**src/rtl/reg_file_pkg.sv**
```systemverilog
// Shared definitions for the register file: the write-operation type and its encodings.
package reg_file_pkg;

    typedef logic [1:0] wr_op_t;

    localparam wr_op_t OP_HOLD = 2'b00;
    localparam wr_op_t OP_LOAD = 2'b01;
    localparam wr_op_t OP_INC  = 2'b10;
    localparam wr_op_t OP_CLR  = 2'b11;

endpackage : reg_file_pkg

```
**src/rtl/reg_cell_nbit.sv**
```systemverilog
// One register of the file: WIDTH-bit data plus a valid bit, with local op decode.
// Ports:
//   clk, reset  - clock and asynchronous active-high reset
//   sel_i       - this cell is the write target this cycle
//   op_i        - write operation (HOLD/LOAD/INC/CLR)
//   din_i       - load data
//   q_o         - stored data
//   valid_o     - written (LOAD/INC) since last reset/CLR
//   wrap_c      - combinational: an INC this cycle will wrap all-ones to zero
module reg_cell_nbit
    import reg_file_pkg::*;
#(
    parameter int unsigned WIDTH = 5
) (
    input  logic             clk,
    input  logic             reset,
    input  logic             sel_i,
    input  wr_op_t           op_i,
    input  logic [WIDTH-1:0] din_i,
    output logic [WIDTH-1:0] q_o,
    output logic             valid_o,
    output logic             wrap_c
);

    logic [WIDTH-1:0] q_q, q_d;
    logic             valid_q, valid_d;

    // Next-state decode; an unselected cell or HOLD keeps its contents.
    always_comb begin
        q_d     = q_q;
        valid_d = valid_q;
        if (sel_i) begin
            case (op_i)
                OP_LOAD: begin
                    q_d     = din_i;
                    valid_d = 1'b1;
                end
                OP_INC: begin
                    q_d     = q_q + WIDTH'(1);
                    valid_d = 1'b1;
                end
                OP_CLR: begin
                    q_d     = '0;
                    valid_d = 1'b0;
                end
                default: begin
                    q_d     = q_q;
                    valid_d = valid_q;
                end
            endcase
        end
    end

    always_ff @(posedge clk or posedge reset) begin
        if (reset) begin
            q_q     <= '0;
            valid_q <= 1'b0;
        end else begin
            q_q     <= q_d;
            valid_q <= valid_d;
        end
    end

    assign wrap_c  = sel_i && (op_i == OP_INC) && (&q_q);
    assign q_o     = q_q;
    assign valid_o = valid_q;

endmodule : reg_cell_nbit

```
**src/rtl/reg_file_nbit.sv**
```systemverilog
// DEPTH x WIDTH register file with one write port (LOAD/INC/CLR/HOLD), two
// combinational read ports with per-register valid flags, and a registered
// one-cycle overflow pulse for wrapping increments.
// Ports:
//   clk, reset            - clock and asynchronous active-high reset
//   wr_addr, wr_op, Din   - write target, operation and load data
//   rd_addr_a, rd_addr_b  - read addresses
//   Dout_a, Dout_b        - read data (stored state, no write bypass)
//   valid_a, valid_b      - valid flag of the addressed register
//   ovf                   - high for the cycle after an INC wrapped
module reg_file_nbit
    import reg_file_pkg::*;
#(
    parameter  int unsigned WIDTH = 5,
    parameter  int unsigned DEPTH = 4,
    localparam int unsigned AW    = (DEPTH > 1) ? $clog2(DEPTH) : 1
) (
    input  logic             clk,
    input  logic             reset,
    input  logic [AW-1:0]    wr_addr,
    input  wr_op_t           wr_op,
    input  logic [WIDTH-1:0] Din,
    input  logic [AW-1:0]    rd_addr_a,
    input  logic [AW-1:0]    rd_addr_b,
    output logic [WIDTH-1:0] Dout_a,
    output logic [WIDTH-1:0] Dout_b,
    output logic             valid_a,
    output logic             valid_b,
    output logic             ovf
);

    logic [WIDTH-1:0] cell_q     [DEPTH];
    logic [DEPTH-1:0] cell_valid;
    logic [DEPTH-1:0] cell_wrap;
    logic             ovf_q, ovf_d;

    // One cell per address; only the addressed cell sees the write.
    for (genvar g = 0; g < DEPTH; g++) begin : g_cell
        reg_cell_nbit #(
            .WIDTH (WIDTH)
        ) u_cell (
            .clk     (clk),
            .reset   (reset),
            .sel_i   (wr_addr == AW'(g)),
            .op_i    (wr_op),
            .din_i   (Din),
            .q_o     (cell_q[g]),
            .valid_o (cell_valid[g]),
            .wrap_c  (cell_wrap[g])
        );
    end

    // At most one cell is selected, so OR-reducing the wrap flags is exact.
    assign ovf_d = |cell_wrap;

    always_ff @(posedge clk or posedge reset) begin
        if (reset) begin
            ovf_q <= 1'b0;
        end else begin
            ovf_q <= ovf_d;
        end
    end

    assign Dout_a  = cell_q[rd_addr_a];
    assign Dout_b  = cell_q[rd_addr_b];
    assign valid_a = cell_valid[rd_addr_a];
    assign valid_b = cell_valid[rd_addr_b];
    assign ovf     = ovf_q;

endmodule : reg_file_nbit

```
**config.mk**
```make
export PLATFORM = asap7
export DESIGN_NAME = reg_file_nbit
export DESIGN_NICKNAME = d
export VERILOG_FILES = /design/src/rtl/reg_file_pkg.sv /design/src/rtl/reg_cell_nbit.sv /design/src/rtl/reg_file_nbit.sv
export SDC_FILE = /design/constraint.sdc
export NUM_CORES = 1
export LEC_CHECK = 0
export ABC_AREA = 1
export BUFFER_PORTS_ARGS = -buffer_cell BUFx3_ASAP7_75t_R
export CORE_ASPECT_RATIO = 1.5
export CORE_UTILIZATION = 25
export CORNER = WC
export CTS_BUF_LIST = BUFx2_ASAP7_75t_R BUFx4_ASAP7_75t_R BUFx8_ASAP7_75t_R
export DETAILED_ROUTE_END_ITERATION = 8
export SYNTH_ARGS = -nofsm -noshare
export SYNTH_HDL_FRONTEND = slang
export SYNTH_SLANG_ARGS = --single-unit
```
**constraint.sdc**
```tcl
# times in ps, capacitances in fF
create_clock -name clk -period 450 [get_ports clk]
set_clock_uncertainty 15 [all_clocks]
set_input_delay 135 -clock clk [delete_from_list [all_inputs] [get_ports clk]]
set_output_delay 135 -clock clk [all_outputs]
set_load 3 [all_outputs]
```
**asap7_excerpts/config.mk**
```make
# Excerpt of asap7/config.mk
# A value set with ?= is a default, which the design's own settings replace.
export DONT_USE_CELLS          = *x1p*_ASAP7* *xp*_ASAP7*
export DONT_USE_CELLS          += SDF* ICG*
export IO_PLACER_H             ?= M4
export IO_PLACER_V             ?= M5
export MIN_ROUTING_LAYER       ?= M2
export MIN_CLK_ROUTING_LAYER   ?= M4
export MAX_ROUTING_LAYER       ?= M7
```
**asap7_excerpts/tech.lef**
```lef
# Excerpt of asap7/lef/asap7_tech_1x_201209.lef
LAYER M2
  TYPE ROUTING ;
  DIRECTION HORIZONTAL ;
  WIDTH 0.018 ;
  PITCH 0.045 0.036 ;
END M2
LAYER M3
  TYPE ROUTING ;
  DIRECTION VERTICAL ;
  PITCH 0.036 ;
  WIDTH 0.018 ;
END M3
LAYER M4
  TYPE ROUTING ;
  DIRECTION HORIZONTAL ;
  PITCH 0.048 ;
  WIDTH 0.024 ;
END M4
LAYER M5
  TYPE ROUTING ;
  DIRECTION VERTICAL ;
  PITCH 0.048 ;
  WIDTH 0.024 ;
END M5
LAYER M6
  TYPE ROUTING ;
  DIRECTION HORIZONTAL ;
  PITCH 0.064 ;
  WIDTH 0.032 ;
END M6
LAYER M7
  TYPE ROUTING ;
  DIRECTION VERTICAL ;
  PITCH 0.064 ;
  WIDTH 0.032 ;
  TYPE ROUTING ;
  DIRECTION VERTICAL ;
END M7
# Excerpt of asap7/lef/asap7sc7p5t_28_R_1x_220121a.lef
SITE asap7sc7p5t
  CLASS CORE ;
  SIZE 0.054 BY 0.270 ;
END asap7sc7p5t
```
**asap7_excerpts/setRC.tcl**
```tcl
# Excerpt of asap7/setRC.tcl
# Resistance in kohm and capacitance in fF, per um of wire. Final timing uses extracted values instead.
set_layer_rc -layer M2 -resistance 4.62311E-02 -capacitance 1.84542E-01
set_layer_rc -layer M3 -resistance 3.63251E-02 -capacitance 1.53955E-01
set_layer_rc -layer M4 -resistance 2.03083E-02 -capacitance 1.89434E-01
set_layer_rc -layer M5 -resistance 1.93005E-02 -capacitance 1.71593E-01
set_layer_rc -layer M6 -resistance 1.18619E-02 -capacitance 1.76146E-01
set_layer_rc -layer M7 -resistance 1.25311E-02 -capacitance 1.47030E-01
set_wire_rc -signal -resistance 3.23151E-02 -capacitance 1.73323E-01
set_wire_rc -clock -resistance 5.13971E-02 -capacitance 1.44549E-01
```
**asap7_excerpts/cells.lib**
```liberty
/* An excerpt, not the whole library; the values are those that the flow read. It holds, for a
   selection of cell families, the type with the most total area after synthesis of the first run.
   It also covers part of the worst setup path after layout of the first run. Some of that path's
   arcs have their delay table, in full. Further tables are examples, with their first few index
   points only. Units and nominal conditions, the same in each file, are given once. Everything else
   is left out. */
/* asap7/lib/NLDM/asap7sc7p5t_AO_RVT_SS_nldm_211120.lib.gz */
library (asap7sc7p5t_AO_RVT_SS_nldm_211120) {
  delay_model : table_lookup;
  capacitive_load_unit (1,ff);
  leakage_power_unit : "1pW";
  time_unit : "1ps";
  voltage_unit : "1V";
  nom_temperature : 100;
  nom_voltage : 0.63;
  operating_conditions (PVT_0P63V_100C) {
    process : 1;
    temperature : 100;
    voltage : 0.63;
  }
  cell (AO21x1_ASAP7_75t_R) {
    area : 0.08748;
    leakage_power () {
      value : 1595.57;
    }
    pin (Y) {
      direction : output;
      function : "(A1 * A2) + (B)";
    }
    pin (A1) {
      direction : input;
      capacitance : 0.514506;
      rise_capacitance : 0.514506;
      fall_capacitance : 0.50706;
    }
    pin (A2) {
      direction : input;
      capacitance : 0.528252;
      rise_capacitance : 0.528014;
      fall_capacitance : 0.528252;
    }
    pin (B) {
      direction : input;
      capacitance : 0.529141;
      rise_capacitance : 0.525341;
      fall_capacitance : 0.529141;
    }
  }
}
/* asap7/lib/NLDM/asap7sc7p5t_INVBUF_RVT_SS_nldm_220122.lib.gz */
library (asap7sc7p5t_INVBUF_RVT_SS_nldm_211120) {
  lu_table_template (delay_template_7x7_x1) {
    variable_1 : input_net_transition;
    variable_2 : total_output_net_capacitance;
  }
  cell (BUFx3_ASAP7_75t_R) {
    area : 0.08748;
    pin (Y) {
      direction : output;
      function : "A";
      timing () {
        related_pin : "A";
        timing_sense : positive_unate;
        timing_type : combinational;
        cell_rise (delay_template_7x7_x1) {
          index_1 ("5, 10, 20, 40, 80, 160, 320");
          index_2 ("1.44, 2.88, 5.76, 11.52, 23.04, 46.08, 92.16");
          values ( \
            "21.6123, 25.3873, 32.0785, 44.7256, 69.5331, 118.873, 217.384", \
            "23.3848, 27.1437, 33.8478, 46.5008, 71.3093, 120.657, 219.173", \
            "27.1431, 30.8771, 37.5719, 50.2205, 75.0318, 124.384, 222.905", \
            "33.8486, 37.6256, 44.2903, 56.9299, 81.7746, 131.14, 229.669", \
            "43.5504, 47.4832, 54.324, 67.0602, 91.8163, 141.166, 239.709", \
            "57.0291, 61.3566, 68.4197, 81.1013, 105.991, 155.123, 253.688", \
            "75.1665, 80.082, 87.7301, 100.672, 125.284, 174.562, 273.628" \
          );
        }
      }
    }
    pin (A) {
      direction : input;
      capacitance : 0.587707;
      rise_capacitance : 0.587656;
      fall_capacitance : 0.587707;
    }
  }
}
/* asap7/lib/NLDM/asap7sc7p5t_SEQ_RVT_SS_nldm_220123.lib */
library (asap7sc7p5t_SEQ_RVT_SS_nldm_220123) {
  lu_table_template (delay_template_7x7) {
    variable_1 : input_net_transition;
    variable_2 : total_output_net_capacitance;
  }
  power_lut_template (passive_power_template_7x1) {
    variable_1 : input_transition_time;
  }
  cell (DFFASRHQNx1_ASAP7_75t_R) {
    area : 0.37908;
    leakage_power () {
      value : 4004.39;
    }
    pin (QN) {
      direction : output;
      function : "IQN";
      timing () {
        related_pin : "CLK";
        timing_sense : non_unate;
        timing_type : rising_edge;
        cell_fall (delay_template_7x7) {
          index_1 ("5, 10, 20, 40, 80, 160, 320");
          index_2 ("0.72, 1.44, 2.88, 5.76, 11.52, 23.04, 46.08");
          values ( \
            "80.3453, 89.6984, 103.894, 124.444, 157.11, 215.258, 327.35", \
            "82.1774, 91.5516, 105.75, 126.286, 158.988, 217.08, 329.112", \
            "85.879, 95.2297, 109.433, 129.978, 162.66, 220.817, 332.963", \
            "92.7843, 102.134, 116.347, 136.878, 169.595, 227.733, 339.94", \
            "103.8, 113.186, 127.4, 147.952, 180.674, 238.76, 350.848", \
            "119.48, 128.851, 143.06, 163.615, 196.357, 254.443, 366.515", \
            "141.763, 151.05, 165.217, 185.76, 218.484, 276.574, 388.898" \
          );
        }
      }
    }
    pin (CLK) {
      direction : input;
      capacitance : 0.433982;
      rise_capacitance : 0.433982;
      fall_capacitance : 0.433396;
      internal_power () {
        when : "(!D * !RESETN * !SETN * !QN)";
        rise_power (passive_power_template_7x1) {
          index_1 ("5, 10");
          values ( \
            "0.212268, 0.210696" \
          );
        }
      }
    }
    pin (D) {
      direction : input;
      capacitance : 0.527811;
      rise_capacitance : 0.527811;
      fall_capacitance : 0.521693;
    }
    pin (RESETN) {
      direction : input;
      capacitance : 0.704025;
      rise_capacitance : 0.704025;
      fall_capacitance : 0.701066;
    }
    pin (SETN) {
      direction : input;
      capacitance : 1.02641;
      rise_capacitance : 1.02641;
      fall_capacitance : 1.0259;
    }
    ff (IQN,IQNN) {
      clear : "!SETN";
      clocked_on : "CLK";
      next_state : "!D";
      preset : "!RESETN";
    }
  }
}
/* asap7/lib/NLDM/asap7sc7p5t_SIMPLE_RVT_SS_nldm_211120.lib.gz */
library (asap7sc7p5t_SIMPLE_RVT_SS_nldm_211120) {
  lu_table_template (delay_template_7x7_x1) {
    variable_1 : input_net_transition;
    variable_2 : total_output_net_capacitance;
  }
  cell (NAND2x1_ASAP7_75t_R) {
    area : 0.08748;
    leakage_power () {
      value : 1019.9;
    }
    pin (Y) {
      direction : output;
      function : "(!A) + (!B)";
      timing () {
        related_pin : "B";
        timing_sense : negative_unate;
        timing_type : combinational;
        cell_rise (delay_template_7x7_x1) {
          index_1 ("5, 10, 20, 40, 80, 160, 320");
          index_2 ("0.72, 1.44, 2.88, 5.76, 11.52, 23.04, 46.08");
          values ( \
            "12.3744, 17.2705, 26.6898, 45.2205, 82.0822, 155.694, 302.851", \
            "13.9611, 18.9133, 28.3629, 46.9443, 83.8282, 157.491, 304.64", \
            "17.548, 22.3197, 31.8669, 50.5575, 87.4359, 161.049, 308.168", \
            "23.1055, 29.3877, 39.2225, 57.8283, 94.6082, 168.332, 315.63", \
            "30.7731, 39.3122, 52.6255, 72.7843, 109.539, 182.741, 330.503", \
            "41.2719, 53.0757, 71.5333, 99.1841, 140.36, 213.306, 360.3", \
            "56.4957, 71.9807, 96.7436, 134.789, 192.036, 275.345, 422.132" \
          );
        }
      }
    }
    pin (A) {
      direction : input;
      capacitance : 0.924899;
      rise_capacitance : 0.924899;
      fall_capacitance : 0.89242;
    }
    pin (B) {
      direction : input;
      capacitance : 0.924444;
      rise_capacitance : 0.924352;
      fall_capacitance : 0.924444;
    }
  }
}
```
# == Cells and area after synthesis of the first run, for the excerpt's cell types ==
# synth_cells_by_type
cell_type,n,total_area_um2
DFFASRHQNx1,25,9.477
AO21x1,55,4.811
NAND2x1,38,3.324
types not in the excerpt (16),151,13.909
total,269,31.522

# == Slew, load and delay along the final worst setup path of the first run ==
# Loads are pin plus wire capacitance. Wire resistance can move a delay away from a plain table lookup.
# layout_path_start
path_kind,flip-flop to output port
launch_clock_arrival_ps,78.6
# layout_arcs
cell_type,pins,edges,wire_delay_in_ps,input_slew_ps,fanout,load_fF,cell_delay_ps
DFFASRHQNx1,CLK->QN,rise->fall,0.0,40.7,5,3.71,122.1
AO21x1,A2->Y,fall->fall,0.9,69.9,1,0.80,44.8
AO21x1,B->Y,fall->fall,0.1,17.4,1,1.01,36.1
NAND2x1,B->Y,fall->rise,0.1,19.4,1,1.28,21.0
BUFx3,A->Y,rise->rise,0.2,29.0,1,3.25,34.6
# layout_capture
arrival_time_ps,338.9
required_ps,300.0
setup_slack_ps,-38.9

==> impl_metrics.csv, run 1 <==
group,metric,value,unit
worst_setup_path,r2r_cells,7,
cts,cts_buffers,3,
power_and_ir_drop,comb_power_share,0.486,
layout,nets,362,
layout,antennaDiodeCount,0,
route,drt_drc_violations_left,0,
global_route,grt_max_degree,18,
route,viasPerCell,5.57,
floorplanning,initial_utilization,0.256,
worst_setup_path,arrival,339,ps
sta,tightest_slew,122,ps
layout,utilization,0.326,
worst_setup_path,critPathSlowestCell,"DFFASRHQNx1",
route,drt_iter0_drc,68,
route,wl_m2,265,microns
power_and_ir_drop,totalPowerFinal,0.183,mW
place,io_buffers,27,
route,vias,2485,
worst_hold_path,hp-class,"input pin to asynchronous set/reset pin",
worst_setup_path,critPathMostFrequentCell,"AO21x1",
worst_setup_path,startpoint,"g_cell[0].u_cell.q_o[3]",
sta,finalHoldViolations,0,
layout,nFillCells,664,
floorplanning,fp.dieH,15.8,microns
floorplanning,dieArea,176,sq um
cts,path_clk_slew,41,ps
sta,worst_slack,-38.9,ps
status,failed_checks,"setup timing",
global_route,grt_pass1_wl,1.20,mm
sta,max_freq,2050,MHz
flow_run,cap_violations,0,
floorplanning,die_w,11.2,microns
power_and_ir_drop,vdd_drop_max,1.12,mV
layout,drive_gt1_frac,0.280,
power_and_ir_drop,p_int,0.107,mW
cts,cts_tree,"done",
route,wl_m4,44,microns
worst_setup_path,reg2reg_slack,82,ps
yosys,ys_seq_area_frac,0.301,
yosys,synth_area,31.5,sq um
yosys,synth_cells,269,
route,wire_per_inst,1.70,microns
power_and_ir_drop,clkPwrFrac,0.150,
global_route,grt_pass1_vias,2437,
layout,area_delta_synth_final,27.5,%
route,dr.pass1.iters,3,
floorplanning,core,123,sq um
worst_setup_path,rr_endpoint,"ovf",
place,place_congestion,0.508,
sta,finalCriticalPeriod,489,ps
worst_setup_path,crit_buf_inv,1,
global_route,grt_use_total,0.0552,
place,dp_hpwl,614,microns
yosys,yosysWarnings,1,
cts,clk_path_buf_depth,2,
worst_setup_path,crit_path_cell_trace,"AO21x1 > AO21x1 > NAND2x1 > BUFx3",
yosys,avgSynthCellArea,0.117,sq um
place,dp_slack,-39.4,ps
sta,maxSlewViolCount,0,
floorplanning,top_level_ports,28,
worst_setup_path,r2r-start,"g_cell[0].u_cell.q_o[1]",
cts,numClockSinks,25,
route,routed_wl,757,microns
power_and_ir_drop,seqPwrFrac,0.364,
floorplanning,rows,50,
worst_setup_path,cp_slowest_stage_delay,122,ps
sta,relSlewSlack,0.620,
sta,setup_violations,12,
route,final_antenna_net_count,0,
worst_setup_path,cp-start-kind,"flop",
worst_setup_path,cp-end-kind,"output port",
worst_setup_path,critPathMaxFanout,5,
yosys,ys_types,19,
worst_setup_path,cpLargestDelayFamily,"flip-flops",
sta,fin_hold_ws,57.8,ps
worst_setup_path,required,300,ps
sta,fin_crit_sh,1.09,
power_and_ir_drop,p_sw_frac,0.414,
worst_setup_path,crit_type,"flop to output port",
cts,clock_latency,79,ps
cts,cts_htree_levels,1,
global_route,grt-ovfl-total,0,
sta,rsz0062_at_grt,"true",
cts,cts-root-buf,"BUFx4",
power_and_ir_drop,switchingPower,0.0760,mW
power_and_ir_drop,p_leak,360,nW
route,dr_wl_m3,425,microns
power_and_ir_drop,powerDensity,4560,nW/um^2
status,outcome,"finished, violations left",
yosys,ys_seq_elements,25,
## repair_timing
action                     in CTS  in global routing
setup endpoints to repair      12                 12
hold buffers                    0                  0
setup buffers                  10                  2
hold endpoints to repair        0                  0
resized for setup               8                  0
pin swaps                      17                  0
## through the flow
stage,std cells,instance area (sq um),TNS [ps]
floorplan,293,32.6,0
global placement,430,38.8,-426
detailed placement,430,38.8,-428
CTS,444,40.0,-335
global route,446,40.2,-440
finish,446,40.2,-297
## cell usage after synthesis
cell type / n / area, sq um
AND2x2: 23 / 2.01
AO21x1: 55 / 4.81
AOI21x1: 15 / 1.75
AOI22x1: 5 / 0.729
BUFx2: 6 / 0.437
BUFx6f: 1 / 0.146
DFFASRHQNx1: 25 / 9.48
INVx1: 29 / 1.27
INVx2: 2 / 0.117
INVx4: 1 / 0.0875
NAND2x1: 38 / 3.32
NAND2x2: 4 / 0.583
NAND3x1: 8 / 1.28
NOR2x1: 31 / 2.71
OA21x2: 3 / 0.306
OAI21x1: 15 / 1.75
OR3x1: 6 / 0.525
TIEHIx1: 1 / 0.0437
XNOR2x2: 1 / 0.160
## power by group through the flow
stage	sequential (mW)	clock (mW)	combinational [mW]
after floorplan	0.0673	0	0.0634
final	0.0667	0.0275	0.0892
after CTS	0.0668	0.0282	0.0886
after global routing	0.0676	0.0296	0.0940
after detailed placement	0.0697	0	0.0826
after global placement	0.0696	0	0.0819
## layer usage
layer | global-route usage | up-vias | share of wire
M5 | 0.0171 | 0 | 0.028
M6 | 0 | 0 | 0
M3 | 0.128 | 93 | 0.56
M2 | 0.109 | 1371 | 0.35
M7 | 0 | - | 0
M4 | 0.0102 | 14 | 0.058
M1 | - | 1007 | -
## sequential cells by signal (all words and copies together) (netlist names)
register               count
ovf                        1
g_cell.u_cell.q_o         20
g_cell.u_cell.valid_o      4
## final cells by class
cell class                      instances  area, sq um  area share
Inverter                               32         1.52      0.0377
Timing Repair Buffer                   56         4.86       0.121
Tap cell                              100         2.92      0.0726
Clock buffer                            4        0.379     0.00943
Sequential cell                        25         9.48       0.236
Multi-Input combinational cell        204         19.9       0.496
Tie cell                               25         1.09      0.0272
## logic make-up (layout without fill, tap and decap cells)
| kind of cell | Yosys count | count (layout) | share of synthesized area |
|---|---|---|---|
| XOR/XNOR | 1 | 1 | 0.00509 |
| buffers and inverters | 39 | 92 | 0.0652 |
| AO/OA/AOI/OAI | 93 | 93 | 0.296 |
| AND/OR/NAND/NOR | 110 | 110 | 0.331 |
| flip-flops | 25 | 25 | 0.301 |
| other | 1 | 25 | 0.00139 |
## how the worst max path moves through the flow
stage	cells past startpoint	to	slack (ps)
after floorplan	5	Dout_a[1]	8
after global placement	6	Dout_b[2]	-38
after detailed placement	6	Dout_b[2]	-39
after CTS	4	Dout_b[3]	-50
after global routing	4	Dout_a[3]	-50
final	4	Dout_b[3]	-39
## worst register-to-register path: cells and delay by family (launching register included)
family                 cells  stage delay (ps)
flip-flops                 1              110
AND/OR/NAND/NOR            5              142
buffers and inverters      2               79
## placed cells by master (no fill, tap or decap), drive strengths merged
cell type and count:
OA21 3, AOI21 15, AO21 55, NOR2 31, AND2 23, BUF 60
NAND2 42, OR3 6, XNOR2 1, INV 32, TIEHI 25, NAND3 8
AOI22 5, DFFASRHQN 25, OAI21 15
Power figures use the tool's default switching activity.
==> run 2, diff against run 1 <==
--- a/config.mk
+++ b/config.mk
@@ -13,4 +13,5 @@
 export CTS_BUF_LIST = BUFx2_ASAP7_75t_R BUFx4_ASAP7_75t_R BUFx8_ASAP7_75t_R
 export DETAILED_ROUTE_END_ITERATION = 8
+export GPL_TIMING_DRIVEN = 0
 export SYNTH_ARGS = -nofsm -noshare
 export SYNTH_HDL_FRONTEND = slang
--- a/constraint.sdc
+++ b/constraint.sdc
@@ -4,3 +4,3 @@
 set_input_delay 135 -clock clk [delete_from_list [all_inputs] [get_ports clk]]
 set_output_delay 135 -clock clk [all_outputs]
-set_load 3 [all_outputs]
+set_load 5 [all_outputs]
==> run 2 against run 1 <==
  * Non-clock buffer count down 4
  * Sequential share of layout area fell by 0.63 points
  * Hold slack got worse by 15 ps
  * Register-to-register slack better by 22 ps
  * The run still ends with setup timing unresolved
  * Setup slack better by 6.3 ps
  * Critical endpoint is now Dout_b[4]
  * Sequential cell count is the same
  * Clock power barely moved
  * Design area is 2.8% higher
  * Via count down 0.80%
==> impl_metrics.csv, run 2 (synthesized netlist as in run 1, its figures left out) <==
group,metric,value,unit
route,vias,2465,
power_and_ir_drop,powerDensity,4620,nW/um^2
worst_setup_path,arrival,333,ps
route,routed_wl,726,microns
sta,fin_crit_sh,1.07,
sta,max_freq,2070,MHz
sta,worst_slack,-32.5,ps
floorplanning,initial_utilization,0.256,
route,wire_per_inst,1.64,microns
floorplanning,dieArea,176,sq um
worst_hold_path,hp-class,"input pin to asynchronous set/reset pin",
sta,setup_violations,12,
floorplanning,die_w,11.2,microns
route,wl_m4,44,microns
route,drt_iter0_drc,62,
route,viasPerCell,5.58,
place,place_congestion,0.562,
global_route,grt_pass1_wl,1.17,mm
layout,final_cell_mix,"AO21x1 (55), NOR2x1 (31), NAND2x1 (30)",
layout,final_common_cell,"AO21x1",
floorplanning,core,123,sq um
floorplanning,rows,50,
power_and_ir_drop,vdd_drop_max,1.06,mV
global_route,grt_max_degree,19,
layout,utilization,0.335,
cts,hold_buffers,0,
global_route,grt_pass1_vias,2354,
cts,numClockSinks,25,
cts,cts_tree,"done",
layout,largest_register_ffs,20,
cts,clock_latency,78,ps
layout,antennaDiodeCount,0,
cts,clk_path_buf_depth,2,
cts,cts_buffers,3,
sta,finalCriticalPeriod,483,ps
place,dp_hpwl,588,microns
power_and_ir_drop,totalPowerFinal,0.191,mW
place,dp_slack,-64.0,ps
power_and_ir_drop,p_leak,385,nW
cts,path_clk_slew,42,ps
worst_setup_path,required,300,ps
layout,drive_gt1_frac,0.301,
floorplanning,top_level_ports,28,
worst_setup_path,critPathMaxFanout,3,
worst_setup_path,cp-start-kind,"flop",
status,failed_checks,"setup timing",
sta,maxSlewViolCount,0,
worst_setup_path,cp-end-kind,"output port",
route,final_antenna_net_count,0,
sta,relSlewSlack,0.679,
layout,area_delta_synth_final,31.0,%
place,io_buffers,27,
worst_setup_path,crit_type,"flop to output port",
global_route,grt_use_total,0.0526,
place,place_area,38.6,sq um
global_route,grt-ovfl-total,0,
sta,rsz0062_at_grt,"true",
floorplanning,fp.dieH,15.8,microns
sta,fin_hold_ws,43.2,ps
route,dr.pass1.iters,4,
sta,tightest_slew,103,ps
route,dr_wl_m3,411,microns
route,wl_m2,248,microns
sta,finalHoldViolations,0,
cts,cts_htree_levels,1,
layout,stdcell_area,41.3,sq um
cts,cts-root-buf,"BUFx4",
status,outcome,"finished, violations left",
layout,nets,358,
route,drt_drc_violations_left,0,
flow_run,cap_violations,0,
==> run 2: cell types whose count changed in the layout (fill, tap and decap cells not counted) <==
cell | before | now
NAND2x1 | 38 | 30
INVx2 | 5 | 4
BUFx4f | 0 | 2
INVx1 | 26 | 24
BUFx6f | 5 | 15
BUFx2 | 24 | 17
BUFx3 | 28 | 18
BUFx12f | 0 | 1
INVx3 | 0 | 3
NAND2x2 | 4 | 12
==> run 2: per-stage QoR <==
stage	setup TNS [ps]	cells
floorplan	0	293
global placement	-637	420
detailed placement	-644	421
CTS	-305	442
global route	-405	442
finish	-290	442
==> run 2: cell type report <==
class / count / area, sq um
repair buffers: 45 / 4.61
multi-input cells: 204 / 20.4
plain buffers: 7 / 0.816
inverters: 32 / 1.59
well taps: 100 / 2.92
fillers: 627 / 81.9
flip-flops and latches: 25 / 9.48
tie cells: 25 / 1.09
clock buffers: 4 / 0.379
==> run 2: layer usage <==
metal / global-route usage / share of wire / vias to the layer above
M1: - / - / 999
M2: 0.103 / 0.34 / 1355
M3: 0.123 / 0.57 / 98
M4: 0.00970 / 0.061 / 13
M5: 0.0168 / 0.029 / 0
M6: 0 / 0 / 0
M7: 0 / 0 / -
==> run 2: critical path, stage by stage, from the launching register on <==
cell and delay [ps]:
DFFASRHQNx1 113, AO21x1 41, AO21x1 35, NAND2x1 24
BUFx3 39
==> run 2: worst paths after layout <==
kind	depth (start not counted)	to	slack [ps]	from
min in group clk	3	g_cell[1].u_cell.q_o[3]	71	Din[3]
worst max register to register	5	ovf	104	g_cell[1].u_cell.q_o[0]
worst min register to register	1	g_cell[2].u_cell.valid_o	73	g_cell[2].u_cell.valid_o
worst max-delay path	4	Dout_b[4]	-33	g_cell[3].u_cell.q_o[4]
worst min-delay path	2	ovf	43	reset
max in group asynchronous	3	g_cell[1].u_cell.q_o[1]	302	reset
==> run 2: where the power goes <==
| part | internal, mW | switching, mW | total [mW] |
|---|---|---|---|
| registers | 0.0551 | 0.0103 | 0.0654 |
| clock network | 0.0112 | 0.0163 | 0.0275 |
| logic | 0.0440 | 0.0535 | 0.0978 |
| total | 0.110 | 0.0801 | 0.191 |
==> run 2: repair_timing <==
item	4_1_cts	5_1_grt
pin swaps	18	3
setup endpoints to repair	12	12
setup buffers	17	0
gates resized for setup	36	0
